<file path="config.mk">
export PLATFORM = ihp-sg13g2
export DESIGN_NAME = otter_iobus_responder
export DESIGN_NICKNAME = d
export VERILOG_FILES = /design/src/rtl/otter_io_pkg.sv /design/src/rtl/otter_io_timer.sv /design/src/rtl/otter_iobus_responder.sv
export SDC_FILE = /design/constraint.sdc
export NUM_CORES = 1
export LEC_CHECK = 0
export BUFFER_PORTS_ARGS = -buffer_cell sg13g2_buf_2
export CAP_MARGIN = 20
export CORE_MARGIN = 20
export CORE_UTILIZATION = 24
export DETAILED_ROUTE_END_ITERATION = 7
export GPL_TIMING_DRIVEN = 0
export MAX_ROUTING_LAYER = Metal4
export PLACE_DENSITY_LB_ADDON = 0.2
export SLEW_MARGIN = 40
export SYNTH_ARGS = -nofsm -noshare
export SYNTH_HDL_FRONTEND = slang
export SYNTH_SLANG_ARGS = --single-unit
</file>
<file path="constraint.sdc">
create_clock -name CLK -period 2.1 [get_ports CLK]
set_clock_uncertainty 0.2 [all_clocks]
set_input_delay 0.21 -clock CLK [delete_from_list [all_inputs] [get_ports CLK]]
set_output_delay 0.21 -clock CLK [all_outputs]
set_load 0.005 [all_outputs]
</file>
<file path="src/rtl/otter_io_pkg.sv">
// Shared constants for the OTTER IOBUS responder: default window base,
// register word indexes, control/status bit positions and timer states.
package otter_io_pkg;

  // Default base of the 64-byte register window (bits [31:6] are decoded).
  localparam logic [31:0] IO_BASE_ADDR = 32'h1100_0000;

  // Register word indexes, i.e. IOBUS_ADDR[5:2] inside the window.
  localparam logic [3:0] REG_SW    = 4'h0;  // 0x00 switches, read-only
  localparam logic [3:0] REG_LEDS  = 4'h1;  // 0x04 LED register
  localparam logic [3:0] REG_TCTRL = 4'h2;  // 0x08 timer control
  localparam logic [3:0] REG_TCMP  = 4'h3;  // 0x0C timer compare
  localparam logic [3:0] REG_TCNT  = 4'h4;  // 0x10 timer count
  localparam logic [3:0] REG_ISTAT = 4'h5;  // 0x14 interrupt status, write-1-to-clear

  // TCTRL bit positions.
  localparam int TCTRL_EN   = 0;
  localparam int TCTRL_AUTO = 1;
  localparam int TCTRL_TIE  = 2;
  localparam int TCTRL_SIE  = 3;

  // ISTAT bit positions.
  localparam int ISTAT_TMR = 0;
  localparam int ISTAT_SW  = 1;

  // Timer run state; T_RUN is what software sees as TCTRL.EN.
  typedef enum logic {
    T_IDLE = 1'b0,
    T_RUN  = 1'b1
  } timer_state_e;

endpackage

</file>
<file path="src/rtl/otter_io_timer.sv">
// Prescaled compare timer: prescaler, TCNT and the idle/run FSM.
// A CPU write to TCTRL or TCNT always takes priority over a tick on the
// same edge and restarts the prescaler.
module otter_io_timer
  import otter_io_pkg::*;
#(
  parameter int unsigned PRESCALE = 16
) (
  input  logic        CLK,
  input  logic        RESET_N,
  input  logic        auto_reload,
  input  logic [31:0] tcmp,
  input  logic        ctrl_wr,
  input  logic        ctrl_en,
  input  logic        cnt_wr,
  input  logic [31:0] cnt_data,
  output logic        en,
  output logic [31:0] tcnt,
  output logic        match
);

  localparam int unsigned     PW      = (PRESCALE > 1) ? $clog2(PRESCALE) : 1;
  localparam logic [PW-1:0]   PS_LAST = PW'(PRESCALE - 1);

  timer_state_e  state_q, state_d;
  logic [PW-1:0] presc_q, presc_d;
  logic [31:0]   tcnt_q,  tcnt_d;
  logic          tick;

  assign tick = (state_q == T_RUN) && (presc_q == PS_LAST);
  assign en   = (state_q == T_RUN);
  assign tcnt = tcnt_q;

  // Next-state logic: CPU load first, otherwise advance prescaler and count.
  always_comb begin
    // NOTE: every signal written here gets a default first, so no path can infer a latch.
    state_d = state_q;
    presc_d = presc_q;
    tcnt_d  = tcnt_q;
    match   = 1'b0;
    if (ctrl_wr || cnt_wr) begin
      presc_d = '0;
      if (ctrl_wr) state_d = ctrl_en ? T_RUN : T_IDLE;
      if (cnt_wr)  tcnt_d  = cnt_data;
    end else begin
      case (state_q)
        T_RUN: begin
          presc_d = tick ? '0 : presc_q + 1'b1;
          if (tick) begin
            if (tcnt_q == tcmp) begin
              match  = 1'b1;
              tcnt_d = '0;
              if (!auto_reload) state_d = T_IDLE;
            end else begin
              tcnt_d = tcnt_q + 32'd1;
            end
          end
        end
        default: ;  // T_IDLE holds prescaler and count
      endcase
    end
  end

  // State, prescaler and count registers.
  always_ff @(posedge CLK or negedge RESET_N) begin
    // NOTE: flops use non-blocking assignment so every register samples pre-edge values.
    if (!RESET_N) begin
      state_q <= T_IDLE;
      presc_q <= '0;
      tcnt_q  <= '0;
    end else begin
      state_q <= state_d;
      presc_q <= presc_d;
      tcnt_q  <= tcnt_d;
    end
  end

endmodule

</file>
<file path="src/rtl/otter_iobus_responder.sv">
// OTTER IOBUS target: address decode, switch synchronizer, LED/timer/status
// registers, registered read mux and registered interrupt level.
module otter_iobus_responder
  import otter_io_pkg::*;
#(
  parameter logic [31:0] BASE_ADDR = IO_BASE_ADDR,
  parameter int unsigned PRESCALE  = 16,
  parameter int unsigned SW_W      = 16
) (
  input  logic            CLK,
  input  logic            RESET_N,
  input  logic [31:0]     IOBUS_ADDR,
  input  logic [31:0]     IOBUS_OUT,
  input  logic            IOBUS_WR,
  output logic [31:0]     IOBUS_IN,
  input  logic [SW_W-1:0] SWITCHES,
  output logic [SW_W-1:0] LEDS,
  output logic            INTR
);

  logic            in_window;
  logic [3:0]      reg_idx;
  logic            wr_leds, wr_tctrl, wr_tcmp, wr_tcnt, wr_istat;
  logic            unused_addr_lsbs;

  logic [SW_W-1:0] sw_meta, sw_sync, sw_prev;
  logic            sw_changed;

  logic [SW_W-1:0] leds_q;
  logic [31:0]     tcmp_q;
  logic            auto_q, tie_q, sie_q;
  logic [1:0]      istat_q, istat_d, istat_clr;

  logic            tmr_en, tmr_match;
  logic [31:0]     tmr_cnt;

  logic [31:0]     rd_data;
  logic            intr_d;

  // Word-aligned bus: the byte offset bits carry no meaning.
  assign unused_addr_lsbs = ^IOBUS_ADDR[1:0];

  assign in_window = (IOBUS_ADDR[31:6] == BASE_ADDR[31:6]);
  assign reg_idx   = IOBUS_ADDR[5:2];
  assign wr_leds   = IOBUS_WR && in_window && (reg_idx == REG_LEDS);
  assign wr_tctrl  = IOBUS_WR && in_window && (reg_idx == REG_TCTRL);
  assign wr_tcmp   = IOBUS_WR && in_window && (reg_idx == REG_TCMP);
  assign wr_tcnt   = IOBUS_WR && in_window && (reg_idx == REG_TCNT);
  assign wr_istat  = IOBUS_WR && in_window && (reg_idx == REG_ISTAT);

  // Two-flop switch synchronizer plus one cycle of history for change detect.
  always_ff @(posedge CLK or negedge RESET_N) begin
    // NOTE: synchronizer flops are reset as well, so reset release cannot fake a switch change.
    if (!RESET_N) begin
      sw_meta <= '0;
      sw_sync <= '0;
      sw_prev <= '0;
    end else begin
      sw_meta <= SWITCHES;
      sw_sync <= sw_meta;
      sw_prev <= sw_sync;
    end
  end

  assign sw_changed = (sw_sync != sw_prev);

  otter_io_timer #(
    .PRESCALE (PRESCALE)
  ) u_timer (
    .CLK         (CLK),
    .RESET_N     (RESET_N),
    .auto_reload (auto_q),
    .tcmp        (tcmp_q),
    .ctrl_wr     (wr_tctrl),
    .ctrl_en     (IOBUS_OUT[TCTRL_EN]),
    .cnt_wr      (wr_tcnt),
    .cnt_data    (IOBUS_OUT),
    .en          (tmr_en),
    .tcnt        (tmr_cnt),
    .match       (tmr_match)
  );

  // Status update: hardware set beats a same-edge write-1-to-clear.
  assign istat_clr = wr_istat ? IOBUS_OUT[1:0] : 2'b00;
  always_comb begin
    istat_d            = istat_q & ~istat_clr;
    istat_d[ISTAT_TMR] = istat_d[ISTAT_TMR] | tmr_match;
    istat_d[ISTAT_SW]  = istat_d[ISTAT_SW]  | sw_changed;
  end

  // CPU-writable registers and interrupt status.
  always_ff @(posedge CLK or negedge RESET_N) begin
    if (!RESET_N) begin
      leds_q  <= '0;
      tcmp_q  <= '0;
      auto_q  <= 1'b0;
      tie_q   <= 1'b0;
      sie_q   <= 1'b0;
      istat_q <= '0;
    end else begin
      if (wr_leds) leds_q <= IOBUS_OUT[SW_W-1:0];
      if (wr_tcmp) tcmp_q <= IOBUS_OUT;
      if (wr_tctrl) begin
        auto_q <= IOBUS_OUT[TCTRL_AUTO];
        tie_q  <= IOBUS_OUT[TCTRL_TIE];
        sie_q  <= IOBUS_OUT[TCTRL_SIE];
      end
      istat_q <= istat_d;
    end
  end

  assign LEDS = leds_q;

  // Read mux: out-of-window and unmapped offsets return zero.
  always_comb begin
    rd_data = '0;
    if (in_window) begin
      case (reg_idx)
        REG_SW:    rd_data[SW_W-1:0] = sw_sync;
        REG_LEDS:  rd_data[SW_W-1:0] = leds_q;
        REG_TCTRL: begin
          rd_data[TCTRL_EN]   = tmr_en;
          rd_data[TCTRL_AUTO] = auto_q;
          rd_data[TCTRL_TIE]  = tie_q;
          rd_data[TCTRL_SIE]  = sie_q;
        end
        REG_TCMP:  rd_data = tcmp_q;
        REG_TCNT:  rd_data = tmr_cnt;
        REG_ISTAT: rd_data[1:0] = istat_q;
        default:   rd_data = '0;
      endcase
    end
  end

  assign intr_d = (istat_q[ISTAT_TMR] & tie_q) | (istat_q[ISTAT_SW] & sie_q);

  // Registered read data and interrupt level.
  always_ff @(posedge CLK or negedge RESET_N) begin
    if (!RESET_N) begin
      IOBUS_IN <= '0;
      INTR     <= 1'b0;
    end else begin
      IOBUS_IN <= rd_data;
      INTR     <= intr_d;
    end
  end

endmodule

</file>
==> Word level (Yosys, flattened, before mapping) <==
Index checks and enable logic that the tools add are counted.
{ "word_totals": {"ff_bits": 171, "wordCells": 71, "inputBits": 83, "out_inout_bits": 49} }
{ "op_classes": {"n_reduce_logical": 12, "muxes": 25, "bitwise_logic": 7, "eq_ne": 11, "add_sub_neg": 2} }
{ "op_table": {"columns": ["operator", "n"], "rows": [
  ["32-bit two-way mux", 6],
  ["12-bit one-hot mux with 4 select lines", 1],
  ["32-bit by 1-bit adder with 32-bit output (second input constant)", 1],
  ["32-bit == test", 1],
  ["16-bit one-hot mux with 2 select lines", 1],
  ["26-bit by 23-bit == test with 1-bit output (second input constant)", 1],
  ["16-bit inequality test", 1],
  ["4-bit two-way mux", 3],
  ["2-bit one-hot mux with 6 select lines", 1],
  ["1-bit two-way mux", 11],
  ["2-bit one-hot mux with 5 select lines", 1],
  ["4-bit by 2-bit == test with 1-bit output (second input constant)", 2],
  ["4-bit by 3-bit == test with 1-bit output (second input constant)", 2],
  ["1-bit logical AND", 7],
  ["4-bit by 1-bit adder with 4-bit output (second input constant)", 1],
  ["4-bit by 1-bit == test with 1-bit output (second input constant)", 1],
  ["4-bit == test (second input constant)", 1],
  ["4-bit zero test", 1],
  ["2-bit by 1-bit inequality test with 1-bit output (second input constant)", 2],
  ["2-bit nonzero test", 2],
  ["1-bit bitwise OR", 3],
  ["3-bit AND reduction", 1],
  ["1-bit AND", 2],
  ["2-bit AND", 1],
  ["3 further kinds", 3]
]} }

==> Longest topological paths before layout <==
Gate-level depths: netlist of the first run.
{ "logic_depth": {"depth_word": 7, "depth_mapped": 11, "mapped_depth_nobuf": 6} }

==> By module <==
A second synthesis of the first run with hierarchy kept.
{ "unflattened": {"cells_unflattened": 696, "area_unflattened_um2": 14323.9} }
{ "modules_own_cells": {"columns": ["module", "cells_each", "area_each_um2", "n_inst", "seq_area_each_um2"], "rows": [
  ["otter_iobus_responder", 358, 9375.1, 1, 6564.5],
  ["otter_io_timer", 338, 4948.8, 1, 1812.6]
]} }

==> Worst setup path before layout of the first run <==
No wires, ideal clock.
{ "synth_path": {"path_kind": "input to register", "startpoint": "input IOBUS_ADDR[7]", "endpoint": "register u_timer.tcnt_q[12] (netlist: u_timer.tcnt[12])", "stages": 9, "path_slack_ns": 0.444, "path_buffers": 3, "setup_time_ns": 0.123, "arrival_time_ns": 1.333, "required_time_ns": 1.777, "cell_sequence": "or4_1 nor4_2 and4_1 buf_8 a22oi_1 buf_8 buf_16 a221oi_1 o21ai_1"} }
{ "synth_via": {"elab_chain_len": 6, "word_cells_on_any_way": 10, "classes_between": "2 x eq/ne; 1 x mux; 7 x reduce/logical"} }
{ "synth_lines": {"columns": ["item", "line_no", "source"], "rows": [
  ["start, declared", "otter_iobus_responder.sv:12", "input logic [31:0] IOBUS_ADDR,"],
  ["26-bit by 23-bit == test with 1-bit output *", "otter_iobus_responder.sv:43", "assign in_window = (IOBUS_ADDR[31:6] == BASE_ADDR[31:6]);"],
  ["1-bit logical AND *", "otter_iobus_responder.sv:46, otter_iobus_responder.sv:48", null],
  ["1-bit logical AND (on tied branches)", "otter_iobus_responder.sv:46, otter_iobus_responder.sv:48", null],
  ["1-bit logical OR", "otter_io_timer.sv:41", "if (ctrl_wr || cnt_wr) begin"],
  ["2-bit by 1-bit inequality test with 1-bit output (no line) or 2-bit nonzero test (tied branches)", null, null],
  ["3-bit AND reduction (no line)", null, null],
  ["end signal, assigned", "otter_io_timer.sv:74", "tcnt_q <= tcnt_d;"],
  ["end, declared", "otter_io_timer.sv:27", "logic [31:0] tcnt_q, tcnt_d;"]
]} }
Mark *: on every way between the ends. The rest lies on a longest branch, timed or not.
A chain may end at the register's enable or synchronous reset.

==> Final worst setup path of the first run <==
{ "layout_path": {"startpoint": "register u_timer.tcnt_q[25] (netlist: u_timer.tcnt[25])", "endpoint": "register u_timer.tcnt_q[9] (netlist: u_timer.tcnt[9])"} }
{ "layout_via": {"elab_chain_len": 5} }
{ "layout_lines": {"columns": ["item", "line_no", "source"], "rows": [
  ["32-bit == test", "otter_io_timer.sv:50", "if (tcnt_q == tcmp) begin"],
  ["32-bit two-way mux", "otter_io_timer.sv:50", null],
  ["32-bit two-way mux", "otter_io_timer.sv:49", "if (tick) begin"],
  ["32-bit two-way mux", "otter_io_timer.sv:46", "case (state_q)"],
  ["32-bit two-way mux", "otter_io_timer.sv:41", null]
]} }
No other way between the ends. The select of a mux whose other input is x is not followed.

==> results of run 1 <==
[repair_timing]
| action | in CTS | in global routing |
|---|---|---|
| setup buffers | 2 | 13 |
| pin swaps | 7 | 10 |
| setup endpoints to repair | 28 | 28 |
| cloned | 0 | 0 |
| hold buffers | 63 | 0 |
| endpoints found under the hold margin | 117 | 0 |
| gates resized for setup | 4 | 17 |
[power breakdown]
| part | internal [mW] | switching (mW) |
|---|---|---|
| clock | 2.28 | 1.12 |
| combinational | 0.132 | 0.128 |
| sequential | 4.34 | 0.0137 |
[area by class of cell]
class,instances,area [sq um],share of cell area [%]
sequential,171,8377,42.37
multi-input combinational,484,5650,28.58
timing repair buffer,279,2976,15.05
clock buffer,49,1504,7.608
buffer,72,963.4,4.873
inverter,44,239.5,1.211
clock inverter,11,59.88,0.3029
[state kept, by name (all words and copies together), names as in the netlist]
name,cells
INTR,1
IOBUS_IN,32
LEDS,16
auto_q,1
istat_q,2
sie_q,1
sw_meta,16
sw_prev,16
sw_sync,16
tcmp_q,32
tie_q,1
u_timer.en,1
u_timer.presc_q,4
u_timer.tcnt,32
[layer usage]
layer	wire, um	vias to the layer above	global-route usage, %	part of all wire, %
Metal2	21120	3342	15.12	48
Metal3	21350	152	11.89	49
Metal4	1073	0	0.1970	2.5
Metal1	-	3615	-	-
Metal5	0	-	-	0
[critical path, cell delays in order, from the launching register on]
cell	delay (ps)
dfrbpq_1	170
buf_4	120
xnor2_1	210
nand4_1	230
nor4_2	240
a22oi_1	130
buf_8	130
buf_16	80
buf_16	80
buf_16	70
buf_16	70
o21ai_1	50
a22oi_1	80
[cell usage in the layout (no fill, tap or decap), types with 35 or more instances in the layout]
| master | n |
|---|---|
| nor2_1 | 38 |
| mux2_1 | 51 |
| a22oi_1 | 65 |
| dlygate4sd3_1 | 63 |
| inv_1 | 55 |
| nand4_1 | 37 |
| a221oi_1 | 39 |
| xnor2_1 | 35 |
| buf_2 | 153 |
| dfrbpq_1 | 171 |
| buf_8 | 45 |
| buf_1 | 105 |
[kinds of logic after synthesis]
kind of cell              after synthesis  synth area share, %
buffers and inverters                 116                7.773
DFF                                   171                55.12
xor gates and xnor gates               52                4.967
muxes                                  51                6.089
and+or+nand+nor                       212                13.75
AOI/OAI and AO/OA                     169                12.29
[stage by stage]
stage	std cells	cell area, sq um	setup slack, ps	hold slack, ps
3_5_place_dp	972	16890	-390.9	-15.51
3_3_place_gp	899	16360	-878.8	-14.97
2_1_floorplan	771	15200	443.7	-16.42
5_1_grt	1110	19770	-17.29	8.656
6_report	1110	19770	101.9	0.3818
4_1_cts	1097	19510	0.3522	3.372
[worst min-delay path by stage]
stage                     depth (start not counted)            endpoint  slack, ps   startpoint
after floorplan                                   0          sw_sync[0]        -20   sw_meta[0]
after global placement                            0          sw_sync[4]        -10   sw_meta[4]
after detailed placement                          0          sw_sync[1]        -20   sw_meta[1]
after CTS                                         4  u_timer.presc_q[2]          3     IOBUS_WR
after global routing                              0         sw_sync[11]          9  sw_meta[11]
final                                             0         sw_sync[11]        0.4  sw_meta[11]
==> out/qor.csv, run 1 <==
stage,metric,value,unit
outcome,status,"finished, violations left",
outcome,violations,max-fanout violations,
finish,final_nets,1184,
routing,num_vias,7109,
finish,fill_cells,4057,
clocking,cts_sinks,171,
placement,dp_hpwl,34110,um
clocking,clk_latency,380,ps
yosys,yosys.area.top_type,dfrbpq_1,
yosys,yosysWarnings,1,
yosys,synth_area_leaders,"dfrbpq_1, mux2_1, a22oi_1, a221oi_1, xnor2_1",
routing,ant_nets,0,
clocking,clk_path_buf_depth,3,
yosys,yosysMostFrequentCell,dfrbpq_1,
clocking,clk_pin_slew_worst_paths,30,ps
routing,first_pass_iters,4,
clocking,cts_buffers,49,
setup_path,cp-start-kind,register,
power,powerDensity,405.3,mW/mm^2
die,start_util,24.64,%
global_routing,antenna_found_initial,0,
timing,post-route-period-util,95.15,%
job,cap_violations,0,
setup_path,crit_start,u_timer.tcnt[25],
finish,syn_to_final_growth,30.07,%
yosys,syn-cell-area,0.01520,sq mm
finish,num_antenna_cells,0,
yosys,yosysSeqAreaShare,55.12,%
yosys,ys_types,34,
setup_path,critical_path_class,reg2reg,
timing,max_freq,500.5,MHz
setup_path,crit_path_end,u_timer.tcnt[9],
setup_path,rrSetupSlack,100,ps
setup_path,regToRegStartpoint,u_timer.tcnt[25],
timing,drv_fanout,1,
die,die-height,291.7,um
yosys,ys.flop_type,dfrbpq_1,
worst_hold_path,hold_path_class,reg2reg,
die,rows,65,
power,fin_total_pwr,8.012,mW
finish,drive_gt1_share,22.25,%
setup_path,reg2reg_to,u_timer.tcnt[9],
global_routing,grt_pass1_wl,63020,um
routing,routed_via_density,6.405,
timing,worstMarginPinSlew,400.8,ps
routing,drc,0,
timing,relSlewSlack,84.02,%
setup_path,ff2ff_path_depth,12,
yosys,yosysTopAreaCellShare,55.12,%
placement,globalplace.congestion,0.6789,
timing,rsz0062_at_grt,yes,
timing,final-setup-viol-count,0,
global_routing,grt.overflow.total,0,
yosys,ys_ff_latch,171,
power,irDropWorstVdd,5316,uV
routing,drtIter0Drc,323,
yosys,syn_nets,854,
timing,hold_viol,0,
clocking,tritoncts,done,
setup_path,cp_data_required_time,2150,ps
global_routing,grt_max_degree,17,
setup_path,end_kind,register,
timing,finalMaxSlewViolations,0,
yosys,yosys-top-cells-count,"dfrbpq_1, a22oi_1, mux2_1",
global_routing,grt_usage,9.301,%
timing,tns,0,ps
power,leakage,2744,nW
die,design.die.area,0.08506,sq mm
global_routing,grt_pass1_vias,7875,
yosys,syn_inst,771,
die,die_w,291.7,um
clocking,root_buffer,buf_8,
routing,routedWlPerCell,39.23,um
setup_path,cp_data_arrival_time,2040,ps
placement,numPortBuffers,128,
routing,wl,43540,um
setup_path,crit_fanout,8,
finish,postLayoutCoreUtil,32.05,%
timing,period_needed,1998,ps
die,tap_cells,0,
die,core_area,0.06168,sq mm
yosys,syn_avg_cell_area,19.71,sq um
clocking,cts_htree_levels,5,
die,ioPinCount,132,
No activity file was read; power rests on OpenSTA's default activity.
==> run 2, diff against run 1 <==
--- a/config.mk
+++ b/config.mk
@@ -5,6 +5,7 @@
 export SDC_FILE = /design/constraint.sdc
 export NUM_CORES = 1
 export LEC_CHECK = 0
+export ABC_AREA = 1
 export BUFFER_PORTS_ARGS = -buffer_cell sg13g2_buf_2
 export CAP_MARGIN = 20
 export CORE_MARGIN = 20
@@ -12,7 +13,7 @@
 export DETAILED_ROUTE_END_ITERATION = 7
 export GPL_TIMING_DRIVEN = 0
 export MAX_ROUTING_LAYER = Metal4
-export PLACE_DENSITY_LB_ADDON = 0.2
+export PLACE_DENSITY = 0.45
 export SLEW_MARGIN = 40
 export SYNTH_ARGS = -nofsm -noshare
 export SYNTH_HDL_FRONTEND = slang
==> out/qor.csv, run 2 <==
stage,metric,value,unit
yosys,synth-simple-area-share,15.08,%
routing,ant_nets,0,
finish,syn_to_final_growth,34.31,%
global_routing,grt_max_degree,17,
finish,register_area,0.008386,sq mm
finish,drive_gt1_share,20.78,%
timing,relSlewSlack,79.09,%
yosys,yosys-top-cells-count,"dfrbpq_1, nand2_1, inv_1",
power,powerDensity,434.4,mW/mm^2
finish,most-common-layout-cells,"dfrbpq_1, buf_1, buf_2, nand2_1, inv_1",
finish,fin_cells,1131,
timing,period_needed,2617,ps
routing,drc,0,
yosys,syn_nets,848,
routing,drtIter0Drc,283,
routing,routedWlPerCell,34.50,um
yosys,yosys.area.top_type,dfrbpq_1,
yosys,ys.flop_type,dfrbpq_1,
die,start_util,24.64,%
yosys,ys_types,26,
power,leakage,2451,nW
global_routing,grt.overflow.total,0,
routing,wl_metal3,18390,um
finish,multiInputGateArea,0.004841,sq mm
finish,layout_commonest_cell,dfrbpq_1,
placement,place_inst,957,
finish,final_cell_area,0.01857,sq mm
timing,drv_fanout,1,
finish,final_nets,1204,
setup_path,slowest_stage,dfrbpq_2,
setup_path,crit_fanout,4,
worst_hold_path,hold_path_class,in2async,
yosys,synth_comb_area_leader,simple AND/OR/NAND/NOR gates,
routing,top_layer_used,Metal4,
setup_path,critical_path_class,reg2reg,
power,sequentialPowerShare,54.8,%
routing,wl_metal2,19300,um
setup_path,slowest_delay,190,ps
timing,holdWs,-1.845,ps
setup_path,cp_data_arrival_time,2670,ps
clocking,tritoncts,done,
power,internal_power,6.812,mW
finish,fill_cells,3709,
die,core_area,0.05613,sq mm
global_routing,grt_pass1_wl,57680,um
die,die_w,280.0,um
yosys,yosysTopAreaCellShare,60.58,%
clocking,cts_buffers,49,
power,power_frac_comb,3.1,%
placement,dpl-instance-area,0.01546,sq mm
setup_path,ff2ff_path_depth,17,
timing,finalMaxSlewViolations,0,
power,pwr-share-clk,42.2,%
setup_path,end_kind,register,
yosys,muxShareOfSynthArea,2.100,%
clocking,cts_htree_levels,5,
routing,first_pass_iters,4,
timing,fin_ws,-517.1,ps
clocking,clk_pin_slew_worst_paths,30,ps
power,p_sw,1.255,mW
clocking,root_buffer,buf_8,
setup_path,critPathBufInv,1,
global_routing,antenna_found_initial,0,
finish,num_antenna_cells,0,
power,irDropWorstVdd,17800,uV
setup_path,path_depth,17,
power,sw_frac_of_total,15.55,%
yosys,yosysWarnings,1,
timing,tns,-4158,ps
routing,wl_metal4,1327,um
die,rows,62,
yosys,syn_avg_cell_area,18.08,sq um
setup_path,cp_data_required_time,2150,ps
routing,wl,39020,um
global_routing,grt_usage,9.183,%
routing,routed_via_density,6.065,
placement,globalplace.congestion,0.6190,
timing,post-route-period-util,124.6,%
clocking,cts_sinks,171,
placement,dp_hpwl,29830,um
setup_path,path_cells,"nand2_2, nor3_2, nand4_1, buf_2, nor3_2, nand4_1, nor3_2, nand3_1, nor3_2, nand3_1, nor3_2, nand3_1, nor3_2, nand3_1, nand2b_2, nand3_1, a21oi_2",
yosys,yosysSeqAreaShare,60.58,%
placement,numPortBuffers,128,
yosys,syn-cell-area,0.01383,sq mm
setup_path,cp_common_cell,nor3_2,
timing,worstMarginPinSlew,524.4,ps
setup_path,critPathTopFamily,simple AND/OR/NAND/NOR gates,
timing,hold_viol,2,
die,die-height,280.0,um
yosys,synth_compound_area_share,12.17,%
die,ioPinCount,132,
global_routing,grt_pass1_vias,7461,
yosys,syn_inst,765,
clocking,clk_latency,380,ps
die,tap_cells,0,
timing,final-setup-viol-count,12,
outcome,status,"finished, violations left",
outcome,violations,"negative hold slack, max-fanout violations, negative setup slack",
yosys,synth_area_leaders,"dfrbpq_1, nand2_1, a22oi_1, o21ai_1, xnor2_1",
yosys,ys_ff_latch,171,
job,cap_violations,0,
timing,rsz0062_at_grt,yes,
yosys,yosysMostFrequentCell,dfrbpq_1,
yosys,synth_xor_area_share,4.934,%
clocking,clk_path_buf_depth,3,
die,design.die.area,0.07843,sq mm
setup_path,cp-start-kind,register,
timing,max_freq,382.1,MHz
routing,num_vias,6859,
==> run 2: changes by cell type after synthesis, moves of 10 or more <==
cell,before,now
a221oi_1,39,13
and2_1,16,2
buf_1,27,38
buf_2,20,0
buf_4,10,0
buf_8,12,0
inv_1,44,77
mux2_1,51,16
nand2_1,33,106
nand3_1,21,37
nand4_1,37,13
nor2_1,38,51
o21ai_1,28,55
==> run 2: stage by stage <==
step	utilization, %	worst slack (ps)	hold slack, ps	power, mW
6_report	33.09	-517.1	-1.845	8.069
5_1_grt	33.09	-751.8	3.528	8.280
4_1_cts	33.27	-608.8	1.293	8.111
3_5_place_dp	27.54	-972.3	-15.78	4.634
3_3_place_gp	26.71	-946.0	-15.93	4.637
2_1_floorplan	-	-355.6	-16.42	4.491
==> run 2: layout make-up <==
| cell class | count | share of cell area, % |
|---|---|---|
| Sequential cell | 171 | 45.15 |
| Clock inverter | 11 | 0.3224 |
| Multi-Input combinational cell | 477 | 26.06 |
| Timing Repair Buffer | 306 | 16.41 |
| Clock buffer | 50 | 8.137 |
| Buffer | 37 | 1.456 |
| Inverter | 79 | 2.462 |
==> run 2: cell families after synthesis <==
| logic type | count (synthesis) |
|---|---|
| xor+xnor | 47 |
| mux | 16 |
| flops | 171 |
| compound gates | 166 |
| simple gates | 248 |
| buf+inv | 117 |
==> run 2: worst register-to-register path: cells and delay by family, from the launching register on <==
family,cells,stage delay (ps)
compound gates,1,80
flops,1,190
simple gates,15,1890
buf+inv,1,120
==> run 2: final timing paths <==
kind,startpoint,end,slack [ps]
setup / recovery,u_timer.tcnt[1],u_timer.tcnt[31],-520
hold / removal,RESET_N,tcmp_q[12],-2
setup reg to reg,u_timer.tcnt[1],u_timer.tcnt[31],-520
hold reg to reg,sw_meta[9],sw_sync[9],-2
max in group asynchronous,RESET_N,tcmp_q[18],900
min in group CLK,sw_meta[9],sw_sync[9],0
==> run 2: timing repair <==
| action | in CTS | in global routing |
|---|---|---|
| pin swaps | 18 | 26 |
| endpoints found under the setup margin | 58 | 63 |
| endpoints found under the hold margin | 114 | 1 |
| setup buffers | 82 | 13 |
| hold buffers | 62 | 1 |
| gates resized for setup | 27 | 24 |
| cloned | 0 | 0 |
==> run 2: metal layers <==
metal   vias up  global-route usage, %
Metal5        -                      -
Metal4        0                 0.2088
Metal3      173                  11.18
Metal2     3192                  15.64
Metal1     3494                      -
==> run 2: power groups by stage <==
stage	combinational, mW	sequential (mW)	clock (mW)
global route	0.273	4.42	3.59
CTS	0.252	4.42	3.44
detailed placement	0.179	4.46	0
global placement	0.159	4.48	0
floorplan	0.0385	4.45	0
finish	0.249	4.42	3.40
